==> config.mk <==
export PLATFORM = asap7
export DESIGN_NAME = cdc_req_arbiter
export DESIGN_NICKNAME = d
export VERILOG_FILES = /design/src/rtl/cdc_arb_pkg.sv /design/src/rtl/cdc_sync_2ff.sv /design/src/rtl/rr_pick.sv /design/src/rtl/cdc_req_arbiter.sv
export SDC_FILE = /design/constraint.sdc
export NUM_CORES = 1
export LEC_CHECK = 0
export BUFFER_PORTS_ARGS = -buffer_cell BUFx2_ASAP7_75t_R
export CAP_MARGIN = 40
export CORE_MARGIN = 0.75
export CORE_UTILIZATION = 50
export CORNER = TC
export DETAILED_ROUTE_END_ITERATION = 10
export PLACE_DENSITY = 0.9
export SLEW_MARGIN = 20
export SYNTH_ARGS = -nofsm -noshare
export SYNTH_HDL_FRONTEND = slang
export SYNTH_SLANG_ARGS = --single-unit
==> constraint.sdc <==
# times in ps, capacitances in fF
create_clock -name clk_1 -period 280 [get_ports clk_1]
set_input_delay 42 -clock clk_1 [delete_from_list [all_inputs] [get_ports clk_1]]
set_output_delay 42 -clock clk_1 [all_outputs]
set_load 2 [all_outputs]
==> src/rtl/cdc_arb_pkg.sv <==
// Shared definitions for the CDC request arbiter.
//   state_t  : arbiter FSM states (IDLE, WAIT_ACK)
//   MODE_*   : operation select carried in tx_mode
//   OPW      : operand width in bits
package cdc_arb_pkg;

  localparam int OPW = 4;

  localparam logic MODE_ADD = 1'b0;
  localparam logic MODE_MUL = 1'b1;

  typedef enum logic {
    IDLE     = 1'b0,
    WAIT_ACK = 1'b1
  } state_t;

endpackage

==> src/rtl/cdc_sync_2ff.sv <==
// Two-flop synchronizer for a single-bit level/toggle signal.
//   clk   in  destination clock
//   rst_n in  async active-low reset
//   i_d   in  asynchronous input
//   o_q   out synchronized output
module cdc_sync_2ff (
  input  logic clk,
  input  logic rst_n,
  input  logic i_d,
  output logic o_q
);

  logic r_meta;
  logic r_sync;

  always_ff @(posedge clk or negedge rst_n) begin
    if (!rst_n) begin
      r_meta <= 1'b0;
      r_sync <= 1'b0;
    end else begin
      r_meta <= i_d;
      r_sync <= r_meta;
    end
  end

  assign o_q = r_sync;

endmodule

==> src/rtl/rr_pick.sv <==
// Combinational round-robin picker. Searches from i_ptr+1 upward, wrapping,
// and returns the first set request.
//   i_req    in  request vector
//   i_ptr    in  index of the previous winner
//   o_onehot out one-hot winner (zero when no request)
//   o_idx    out winner index (zero when no request)
module rr_pick #(
  parameter int N  = 4,
  parameter int IW = $clog2(N)
) (
  input  logic [N-1:0]  i_req,
  input  logic [IW-1:0] i_ptr,
  output logic [N-1:0]  o_onehot,
  output logic [IW-1:0] o_idx
);

  logic          w_found;
  logic [IW-1:0] w_cand;

  always_comb begin
    o_onehot = '0;
    o_idx    = '0;
    w_found  = 1'b0;
    w_cand   = '0;
    for (int k = 1; k <= N; k++) begin
      w_cand = IW'((int'(i_ptr) + k) % N);
      if (!w_found && i_req[w_cand]) begin
        w_found          = 1'b1;
        o_onehot[w_cand] = 1'b1;
        o_idx            = w_cand;
      end
    end
  end

endmodule

==> src/rtl/cdc_req_arbiter.sv <==
// Round-robin front end sharing one toggle-handshake CDC compute channel
// among NUM_REQ requesters. One transaction is outstanding at a time.
//
// Optional build macro: CDC_ARB_TIMEOUT_EN -- abort WAIT_ACK after
// TIMEOUT_CYC cycles without an acknowledge (sets err, still pulses done).
//
// Ports:
//   clk_1, rst_n     source clock, async active-low reset
//   req_valid/a/b/mode  per-requester request level and operands (packed)
//   ack_toggle       raw acknowledge toggle from the clk_2 side
//   grant            one-hot acceptance pulse (combinational, IDLE only)
//   done             one-hot completion pulse (registered)
//   busy             transaction accepted or outstanding
//   owner_id         current/last owner index
//   tx_toggle/a/b/mode  request toggle and operands held toward clk_2
//   err              sticky: spurious ack in IDLE or timeout
//
// state    | meaning
// ---------+-------------------------------------------------------------
// IDLE     | no transaction outstanding; grant winner if any request
// WAIT_ACK | toggle sent, operands frozen, waiting for ack toggle edge
module cdc_req_arbiter
  import cdc_arb_pkg::*;
#(
  parameter int NUM_REQ     = 4,
  parameter int ID_W        = $clog2(NUM_REQ),
  parameter int TIMEOUT_CYC = 64
) (
  input  logic                   clk_1,
  input  logic                   rst_n,
  input  logic [NUM_REQ-1:0]     req_valid,
  input  logic [NUM_REQ*OPW-1:0] req_a,
  input  logic [NUM_REQ*OPW-1:0] req_b,
  input  logic [NUM_REQ-1:0]     req_mode,
  input  logic                   ack_toggle,
  output logic [NUM_REQ-1:0]     grant,
  output logic [NUM_REQ-1:0]     done,
  output logic                   busy,
  output logic [ID_W-1:0]        owner_id,
  output logic                   tx_toggle,
  output logic [OPW-1:0]         tx_a,
  output logic [OPW-1:0]         tx_b,
  output logic                   tx_mode,
  output logic                   err
);

  state_t               r_state;
  logic [ID_W-1:0]      r_ptr;
  logic [ID_W-1:0]      r_owner;
  logic [OPW-1:0]       r_tx_a;
  logic [OPW-1:0]       r_tx_b;
  logic                 r_tx_mode;
  logic                 r_tx_toggle;
  logic [NUM_REQ-1:0]   r_done;
  logic                 r_err;
  logic                 r_ack_q;

  logic                 w_ack_sync;
  logic                 w_ack_edge;
  logic [NUM_REQ-1:0]   w_win_oh;
  logic [ID_W-1:0]      w_win_idx;
  logic                 w_issue;
  logic                 w_timeout;
  logic                 w_finish;
  logic [OPW-1:0]       w_a_arr [NUM_REQ];
  logic [OPW-1:0]       w_b_arr [NUM_REQ];

  for (genvar g = 0; g < NUM_REQ; g++) begin : g_unpack
    assign w_a_arr[g] = req_a[g*OPW +: OPW];
    assign w_b_arr[g] = req_b[g*OPW +: OPW];
  end

  cdc_sync_2ff u_ack_sync (
    .clk   (clk_1),
    .rst_n (rst_n),
    .i_d   (ack_toggle),
    .o_q   (w_ack_sync)
  );

  assign w_ack_edge = w_ack_sync ^ r_ack_q;

  rr_pick #(
    .N  (NUM_REQ),
    .IW (ID_W)
  ) u_pick (
    .i_req    (req_valid),
    .i_ptr    (r_ptr),
    .o_onehot (w_win_oh),
    .o_idx    (w_win_idx)
  );

  assign w_issue = (r_state == IDLE) && (|req_valid);

`ifdef CDC_ARB_TIMEOUT_EN
  localparam int CNT_W = (TIMEOUT_CYC > 2) ? $clog2(TIMEOUT_CYC) : 1;

  // Down-counter reloaded while idle; terminal count 0 is reached in the
  // TIMEOUT_CYC-th WAIT_ACK cycle.
  logic [CNT_W-1:0] r_cnt;

  always_ff @(posedge clk_1 or negedge rst_n) begin
    if (!rst_n) begin
      r_cnt <= CNT_W'(TIMEOUT_CYC - 1);
    end else if (r_state == WAIT_ACK && !w_finish) begin
      r_cnt <= r_cnt - 1'b1;
    end else begin
      r_cnt <= CNT_W'(TIMEOUT_CYC - 1);
    end
  end

  assign w_timeout = (r_state == WAIT_ACK) && (r_cnt == '0) && !w_ack_edge;
`else
  logic w_unused_timeout_cfg;
  assign w_unused_timeout_cfg = (TIMEOUT_CYC > 0);
  assign w_timeout = 1'b0;
`endif

  assign w_finish = w_ack_edge || w_timeout;

  always_ff @(posedge clk_1 or negedge rst_n) begin
    if (!rst_n) begin
      r_state     <= IDLE;
      r_ptr       <= ID_W'(NUM_REQ - 1);
      r_owner     <= '0;
      r_tx_a      <= '0;
      r_tx_b      <= '0;
      r_tx_mode   <= 1'b0;
      r_tx_toggle <= 1'b0;
      r_done      <= '0;
      r_err       <= 1'b0;
      r_ack_q     <= 1'b0;
    end else begin
      r_ack_q <= w_ack_sync;
      r_done  <= '0;
      case (r_state)
        IDLE: begin
          if (w_ack_edge) begin
            r_err <= 1'b1;
          end
          if (w_issue) begin
            r_tx_a      <= w_a_arr[w_win_idx];
            r_tx_b      <= w_b_arr[w_win_idx];
            r_tx_mode   <= req_mode[w_win_idx];
            r_owner     <= w_win_idx;
            r_ptr       <= w_win_idx;
            r_tx_toggle <= ~r_tx_toggle;
            r_state     <= WAIT_ACK;
          end
        end
        WAIT_ACK: begin
          if (w_finish) begin
            r_done[r_owner] <= 1'b1;
            r_state         <= IDLE;
            if (w_timeout) begin
              r_err <= 1'b1;
            end
          end
        end
        default: r_state <= IDLE;
      endcase
    end
  end

  assign grant     = w_issue ? w_win_oh : '0;
  // Busy covers the accepting cycle too, so back-to-back issues show no gap.
  assign busy      = (r_state == WAIT_ACK) || w_issue;
  assign done      = r_done;
  assign owner_id  = r_owner;
  assign tx_toggle = r_tx_toggle;
  assign tx_a      = r_tx_a;
  assign tx_b      = r_tx_b;
  assign tx_mode   = r_tx_mode;
  assign err       = r_err;

endmodule
==> results.toml, run 1 <==
[outcome]
outcome = "finished, violations left"
violations = "hold timing, setup timing"

[sta]
skew_ps = 4.398
setup_viol = 13
finalCritPeriodShare_pct = 104.2
worst_slew_pin_slew_ps = 102.5
hold_violations = 4
max_freq_mhz = 3426
rsz0062_at_grt = "true"
holdWs_ps = -1.320
final_max_slew_viol_count = 0
fin_crit_ps = 291.9
layout_setup_ws_ps = -11.86
maxSlewHeadroom_pct = 67.98

[min_path]
hp-class = "in -> async"

[cts]
cts_tree = "done"
clk_latency_ps = 48
cts_buffer_depth = 2
cts_made_buffers = 3
clkTransAtPathRegs_ps = 39
cts_root_buffer = "BUFx2"
cts.sinks = 23
h-tree-depth = 1

[layout]
seqCellArea_um2 = 8.719
area_growth_pct = 36.43
design_area_um2 = 29.16
n_fill_cell = 223
utilization_pct = 72.46
multi_input_comb_area_um2 = 10.15
drive_gt1_share_pct = 53.25
nets = 290
diodes = 0

[grt]
top_usage_layer = "M2"
grt_remaining_overflow = 0
grt_pass1_wl_um = 780
grt_util_m4_pct = 2.141
grt_use_m2_pct = 21.13
grt_usage_pct = 9.358
grt_start_max_net_pins = 24
grt_pass1_vias = 1767
gr-usage-m3_pct = 18.02

[die]
io_pins = 65
die_h_um = 8.038
coreArea_um2 = 40.24
num_rows = 23
initial_core_util_pct = 53.11
die-area_um2 = 64.61
dieWidth_um = 8.038

[synthesis]
syn_inst = 149
postSynthAreaPerCell_um2 = 0.1434
synth-seq-area-share_pct = 40.79
ys_warn_count = 1
ys_ff_latch = 23
synth.distinct_cells = 29
syn_area_um2 = 21.37

[power]
powerDensity_nw_per_um2 = 16960
p_leak_nw = 20.50
ir_drop_mv = 5.969

[placement]
postPlaceCellArea_um2 = 27.79
gp_congestion = 0.5651
numPortBuffers = 64
dp_hpwl_um = 377.8

[detailed_routing]
first_iter_violations = 50
routed_wl_um = 487
vias = 1821
viasPerCell = 6.236
dr.pass1.iters = 4
wire_per_inst_um = 1.668
drc = 0
ant_nets = 0

[critical_path]
cp_data_arrival_time_ps = 250
cp-end-kind = "primary output"
crit_type = "reg -> out"
worstPathRequired_ps = 238
startpoint_type = "flop"
path_max_fanout = 5

[job]
maxCapViolations = 0
-- registers in the layout, summed over array words and instances (netlist names) --
signal,flops
done,4
tx_a,4
tx_b,4
owner_id,2
r_ptr,2
err,1
r_ack_q,1
r_state,1
tx_mode,1
tx_toggle,1
u_ack_sync.o_q,1
u_ack_sync.r_meta,1
-- synthesized netlist by cell type --
master,instances,area share [%]
AND4x1,2,0.95
AND2x4,1,0.68
OR4x1,2,0.95
BUFx6f,7,4.8
DFFASRHQNx1,23,41
AND2x2,18,7.4
OR2x2,3,1.2
AO22x1,2,1.2
AND3x1,5,2.0
OA21x2,1,0.48
TIEHIx1,1,0.20
NOR2x1,4,1.6
AOI221x1,1,0.95
OR3x1,1,0.41
OAI21x1,5,2.7
NAND2x1,4,1.6
AO21x1,5,2.0
INVx1,25,5.1
OA222x2,1,0.82
BUFx3,1,0.41
XNOR2x2,2,1.5
NAND2x2,1,0.68
OR2x6,1,0.82
BUFx4f,1,0.55
AOI21x1,2,1.1
OA211x2,10,5.5
BUFx2,2,0.68
AO221x1,11,7.5
AO221x2,7,5.3
-- layer usage --
metal	up-vias	wire length, um
M7	-	0
M6	0	0
M5	0	36
M4	46	51
M3	153	228
M2	930	171
M1	692	-
-- placed cells by master (no fill, tap or decap), drive strengths merged, types with 4 or more instances in the layout --
cell,instances
AND3,5
TIEHI,23
INV,25
DFFASRHQN,23
AO221,18
OAI21,5
OA211,10
NAND2,5
NOR2,4
BUF,86
OR2,4
AND2,19
AO21,5
-- path summary, 6_finish.rpt --
path	start	end	slack (ps)	cells after the start
max	r_ptr[0]	grant[1]	-12	5
max reg2reg	r_ptr[0]	tx_a[3]	-6	7
min reg2reg	u_ack_sync.r_meta	u_ack_sync.o_q	45	1
min in group clk_1	ack_toggle	u_ack_sync.r_meta	21	3
max in group asynchronous	rst_n	r_ptr[1]	225	1
min	rst_n	tx_a[2]	-1	1
-- critical path, stage by stage (launching register included) --
cell and delay (ps):
DFFASRHQNx1 88, AO21x1 36, OAI21x1 9, AO22x1 24
AND3x1 25, BUFx3 19
-- logic make-up (layout without fill, tap and decap cells) --
group	after synthesis	in the layout	share of synthesized area, %
other cells	1	23	0.2046
simple gates	42	42	18.42
compound gates	45	45	27.56
flops	23	23	40.79
buf+inv	36	111	11.53
xor+xnor	2	2	1.501
-- report_power, final --
group | internal (W) | leakage [nW] | switching (W) | total (W)
clock | 0.0000261 | 0.512 | 0.0000294 | 0.0000555
combinational | 0.000145 | 15.9 | 0.000131 | 0.000276
sequential | 0.000140 | 4.12 | 0.0000236 | 0.000163
-- per-stage QoR --
| step | setup TNS, ps | setup slack (ps) | power [W] | cells |
|---|---|---|---|---|
| detailed placement | 0 | 9.776 | 0.0004123 | 278 |
| finish | -74.41 | -11.86 | 0.0004946 | 292 |
| global placement | 0 | 13.12 | 0.0004081 | 278 |
| floorplan | 0 | 22.85 | 0.0003561 | 171 |
| CTS | -32.44 | -11.65 | 0.0004768 | 287 |
| global route | -158.2 | -19.22 | 0.0005131 | 292 |
-- timing repair --
item	4_1_cts	5_1_grt
cloned	0	2
hold buffers	1	1
endpoints found under the setup margin	4	13
pin swaps	6	4
setup buffers	4	2
resized for setup	3	3
endpoints found under the hold margin	1	1
-- layout make-up --
type / instances / share of cell area (%)
clock buffer: 4 / 1.450
multi-input combinational: 89 / 34.80
tie: 23 / 3.450
inverter: 25 / 3.750
sequential: 23 / 29.90
timing repair buffer: 82 / 22.05
tap: 46 / 4.600
No activity file was read; power rests on OpenSTA's default activity.
==> inputs of run 2 (changes only) <==
--- a/config.mk
+++ b/config.mk
@@ -5,13 +5,13 @@
 export SDC_FILE = /design/constraint.sdc
 export NUM_CORES = 1
 export LEC_CHECK = 0
-export BUFFER_PORTS_ARGS = -buffer_cell BUFx2_ASAP7_75t_R
 export CAP_MARGIN = 40
 export CORE_MARGIN = 0.75
-export CORE_UTILIZATION = 50
+export CORE_UTILIZATION = 58
 export CORNER = TC
 export DETAILED_ROUTE_END_ITERATION = 10
-export PLACE_DENSITY = 0.9
+export DONT_BUFFER_PORTS = 1
+export PLACE_DENSITY = 0.85
 export SLEW_MARGIN = 20
 export SYNTH_ARGS = -nofsm -noshare
 export SYNTH_HDL_FRONTEND = slang
==> run 2 against run 1 <==
Against the previous run: the run ends with setup timing unresolved; critical path depth shrank 1; wire length shrank 8.6%; combinational power decreased by 15%; global-route usage increased by 0.36 points; maximum frequency is 4.2% higher; critical path type unchanged.
==> results.toml, run 2 (synthesis gave the netlist of run 1 again) <==
[sta]
maxSlewHeadroom_pct = 68.59
finalCritPeriodShare_pct = 100.1
layout_setup_ws_ps = -0.2116
max_freq_mhz = 3569
fin_crit_ps = 280.2
rsz0062_at_grt = "true"
final_max_slew_viol_count = 0
worst_slew_pin_slew_ps = 100.5
setup_viol = 1
skew_ps = 4.541
hold_violations = 0

[cts]
h-tree-depth = 1
cts.sinks = 23
cts_tree = "done"
clk_latency_ps = 49
cts_made_buffers = 3
cts_buffer_depth = 2
cts_root_buffer = "BUFx2"
clkTransAtPathRegs_ps = 40

[critical_path]
path_delay_family = "flip-flops"
critical_path.max_stage_delay_ps = 88
path_cells = "AO21x1 > OAI21x1 > AO22x1 > AND3x2"
startpoint_type = "flop"
cp-end-kind = "primary output"
path_max_fanout = 5
crit_buf_inv = 0
worstPathRequired_ps = 238
cp_data_arrival_time_ps = 238
cp_slowest_cell = "DFFASRHQNx1"
crit_type = "reg -> out"

[detailed_routing]
first_iter_violations = 91
ant_nets = 0
routed_wl_um = 445
drc = 0
wire_per_inst_um = 1.952
vias = 1595
m2_length_um = 122
viasPerCell = 6.996
dr.pass1.iters = 4
dr_wl_m4_um = 86
wl_m3_um = 205

[placement]
gp_congestion = 0.5327
dpl_worst_slack_ps = -4.703
numPortBuffers = 0
dp_hpwl_um = 342.8

[die]
die_h_um = 7.570
num_rows = 22
initial_core_util_pct = 59.50
dieWidth_um = 7.570
die-area_um2 = 57.30
coreArea_um2 = 35.93
io_pins = 65

[layout]
seqCellArea_um2 = 8.719
multi_input_comb_area_um2 = 10.32
nets = 228
most-common-layout-cells = "INVx1, DFFASRHQNx1, TIEHIx1"
area_growth_pct = 15.01
utilization_pct = 68.43
final_common_cell = "INVx1"
diodes = 0
drive_gt1_share_pct = 39.13
n_fill_cell = 173

[grt]
grt_usage_pct = 9.719
grt_start_max_net_pins = 24
grt_pass1_wl_um = 705
grt_pass1_vias = 1465
grt_remaining_overflow = 0

[job]
maxCapViolations = 0

[power]
p_leak_nw = 15.54
ir_drop_mv = 5.401
powerDensity_nw_per_um2 = 18370

[outcome]
violations = "setup timing"
outcome = "finished, violations left"

[min_path]
hp-class = "in -> async"
run 2: path summary, 6_finish.rpt:
| kind | from | to | slack, ps | depth (start not counted) |
|---|---|---|---|---|
| setup / recovery | r_ptr[0] | grant[1] | -0.2 | 4 |
| hold / removal | rst_n | tx_toggle | 14 | 2 |
| setup reg to reg | r_ptr[1] | tx_mode | 7 | 6 |
| hold reg to reg | u_ack_sync.r_meta | u_ack_sync.o_q | 45 | 1 |
| max in group asynchronous | rst_n | r_ptr[0] | 209 | 2 |
| min in group clk_1 | ack_toggle | u_ack_sync.r_meta | 20 | 3 |
run 2: stage by stage:
step	instances	hold WS (ps)	setup TNS [ps]	total power, W	cell area (um^2)
2_1_floorplan	171	15.33	0	0.0003561	22.34
3_3_place_gp	210	18.13	0	0.0003560	22.77
3_5_place_dp	210	18.25	-35.59	0.0003622	22.77
4_1_cts	222	1.276	0	0.0004361	23.97
5_1_grt	228	15.47	-17.25	0.0004674	24.58
6_report	228	14.31	-0.2116	0.0004515	24.58
run 2: layout make-up:
| class | count | share of cell area (%) |
|---|---|---|
| tie | 23 | 4.093 |
| sequential | 23 | 35.47 |
| multi-input combinational | 89 | 41.99 |
| tap | 44 | 5.219 |
| timing repair buffer | 20 | 7.058 |
| clock buffer | 4 | 1.720 |
| inverter | 25 | 4.448 |
run 2: where the power goes:
part           internal [W]  switching, W   total, W
combinational      0.000113      0.000121   0.000235
clock             0.0000261     0.0000294  0.0000555
sequential         0.000139     0.0000219   0.000161
total              0.000279      0.000173   0.000452
run 2: layer usage:
metal | global-route usage (%) | part of all wire, % | vias to the layer above
M5 | 4.058 | 7.0 | 0
M1 | - | - | 568
M4 | 4.055 | 19 | 39
M6 | 0 | 0 | 0
M7 | 0 | 0 | -
M3 | 18.60 | 46 | 204
M2 | 21.12 | 27 | 784
run 2: timing repair:
action / CTS / global route
pin swaps: 1 / 6
gates resized for setup: 1 / 3
hold buffers: 3 / 2
endpoints found under the setup margin: 15 / 12
setup buffers: 5 / 4
hold endpoints to repair: 24 / 2
run 2: worst reg2reg max path, stage delays in order, from the launching register on:
cell and delay [ps]:
DFFASRHQNx1 70, BUFx3 27, AO21x1 28, OA222x2 39
OR2x6 33, AO221x2 37, OA211x2 37
==> inputs of run 3 (changes only) <==
--- a/config.mk
+++ b/config.mk
@@ -7,11 +7,11 @@
 export LEC_CHECK = 0
 export CAP_MARGIN = 40
 export CORE_MARGIN = 0.75
-export CORE_UTILIZATION = 58
+export CORE_UTILIZATION = 61
 export CORNER = TC
 export DETAILED_ROUTE_END_ITERATION = 10
 export DONT_BUFFER_PORTS = 1
-export PLACE_DENSITY = 0.85
+export PLACE_DENSITY = 0.88
 export SLEW_MARGIN = 20
 export SYNTH_ARGS = -nofsm -noshare
 export SYNTH_HDL_FRONTEND = slang
==> constraint.sdc (replaced) <==
# times in ps, capacitances in fF
create_clock -name clk_1 -period 355 [get_ports clk_1]
set_input_delay 53.25 -clock clk_1 [delete_from_list [all_inputs] [get_ports clk_1]]
set_output_delay 53.25 -clock clk_1 [all_outputs]
set_load 2 [all_outputs]
==> run 3 against run 2 <==
Against the previous run: wire length fell by 12%; the flow now finishes without violations; combinational power is 39% lower; worst hold slack lost 2.6 ps; register-to-register slack gained 40 ps; critical endpoint is now tx_a[0]; largest cell class unchanged; critical path type is now reg -> reg; setup slack improved by 47 ps; final area shrank 7.3%; highest routed layer unchanged; clock skew fell by 0.38 ps; utilization down 0.14 points; via count fell by 6.8%.
==> results.toml, run 3 (synthesis gave the netlist of run 1 again) <==
[outcome]
outcome = "complete, no violations"

[sta]
hold_violations = 0
final_max_slew_viol_count = 0
layout_setup_ws_ps = 46.88
setup_viol = 0
max_freq_mhz = 3245
worst_slew_pin_slew_ps = 122.6
finalCritPeriodShare_pct = 86.79
tns_ps = 0
skew_ps = 4.163
fin_crit_ps = 308.1
rsz0062_at_grt = "false"
maxSlewHeadroom_pct = 61.69
holdWs_ps = 11.76

[job]
maxCapViolations = 0

[critical_path]
cp-end-kind = "flop"
path_delay_family = "compound AO/OA/AOI/OAI gates"
startpoint_type = "flop"
path_max_fanout = 19
crit_buf_inv = 0
crit_type = "reg -> reg"
cp_data_arrival_time_ps = 340
path_cells = "AOI221x1 > OAI21x1 > AO221x2 > OA211x2"
critical_path.max_stage_delay_ps = 99
cp_slowest_cell = "DFFASRHQNx1"
worstPathRequired_ps = 387

[cts]
cts_root_buffer = "BUFx2"
hold_buffers = 3
cts_tree = "done"
cts_setup_buffers = 0
post_cts_resized = 0
cts_made_buffers = 3
cts.sinks = 23
cts_buffer_depth = 2
clkTransAtPathRegs_ps = 36
clk_latency_ps = 47
h-tree-depth = 1

[die]
die_h_um = 7.419
num_rows = 21
die-area_um2 = 55.04
initial_core_util_pct = 64.04
coreArea_um2 = 33.37
io_pins = 65
dieWidth_um = 7.419

[placement]
postPlaceCellArea_um2 = 22.28
numPortBuffers = 0
dpl_worst_slack_ps = 53.54
gp_congestion = 0.5364
dp_hpwl_um = 313.5
place_inst = 203

[power]
p_leak_nw = 13.12
powerDensity_nw_per_um2 = 13540
ir_drop_mv = 7.303

[detailed_routing]
ant_nets = 0
viasPerCell = 7.076
drc = 0
first_iter_violations = 76
vias = 1486
dr.pass1.iters = 4
wire_per_inst_um = 1.871
routed_wl_um = 393

[grt]
grt_remaining_overflow = 0
grt_start_max_net_pins = 24
grt_pass1_vias = 1409
grt_usage_pct = 9.145
grt_pass1_wl_um = 661

[layout]
design_area_um2 = 22.79
final_common_cell = "INVx1"
final_cells = 210
area_growth_pct = 6.618
most-common-layout-cells = "INVx1, DFFASRHQNx1, TIEHIx1"
drive_gt1_share_pct = 31.55
diodes = 0
nets = 212

[min_path]
hp-class = "in -> async"
[run 3: path summary, 6_finish.rpt]
path,end,depth (start not counted),slack (ps),start
worst max-delay path,tx_a[0],4,47,r_ptr[0]
worst min-delay path,tx_a[0],1,12,rst_n
worst max register to register,tx_a[0],4,47,r_ptr[0]
worst min register to register,u_ack_sync.o_q,1,46,u_ack_sync.r_meta
max in group asynchronous,r_ptr[0],1,289,rst_n
min in group clk_1,u_ack_sync.r_meta,2,17,ack_toggle
[run 3: worst register-to-register path: stages (launching register included)]
cell and delay [ps]:
DFFASRHQNx1 99, AOI221x1 50, OAI21x1 67, AO221x2 50, OA211x2 27
[run 3: metrics by stage]
stage          total power, W  utilization, %
6_report            0.0003085           68.28
3_3_place_gp        0.0002724           66.75
5_1_grt             0.0003212           68.28
3_5_place_dp        0.0002763           66.75
2_1_floorplan       0.0002808               -
4_1_cts             0.0003091           68.28
[run 3: cell type report]
| cell class | instances | area (um^2) |
|---|---|---|
| Clock buffer | 4 | 0.2916 |
| Fill cell | 171 | 10.59 |
| Multi-Input combinational cell | 89 | 10.15 |
| Inverter | 25 | 1.094 |
| Sequential cell | 23 | 8.719 |
| Tie cell | 23 | 1.006 |
| Timing Repair Buffer | 4 | 0.3062 |
| Tap cell | 42 | 1.225 |
[run 3: per-layer routing]
layer / share of wire, % / routed length, um / vias to the layer above / global-route usage (%)
M2: 31 / 123 / 752 / 20.79
M4: 17 / 65 / 37 / 3.674
M6: 0 / 0 / 0 / 0
M7: 0 / 0 / - / 0
M5: 6.1 / 24 / 0 / 4.234
M3: 46 / 179 / 161 / 16.70
M1: - / - / 536 / -
[run 3: power breakdown]
| part | switching, W | internal [W] |
|---|---|---|
| clock network | 0.0000214 | 0.0000115 |
| registers | 0.0000215 | 0.000110 |
| logic | 0.0000808 | 0.0000632 |
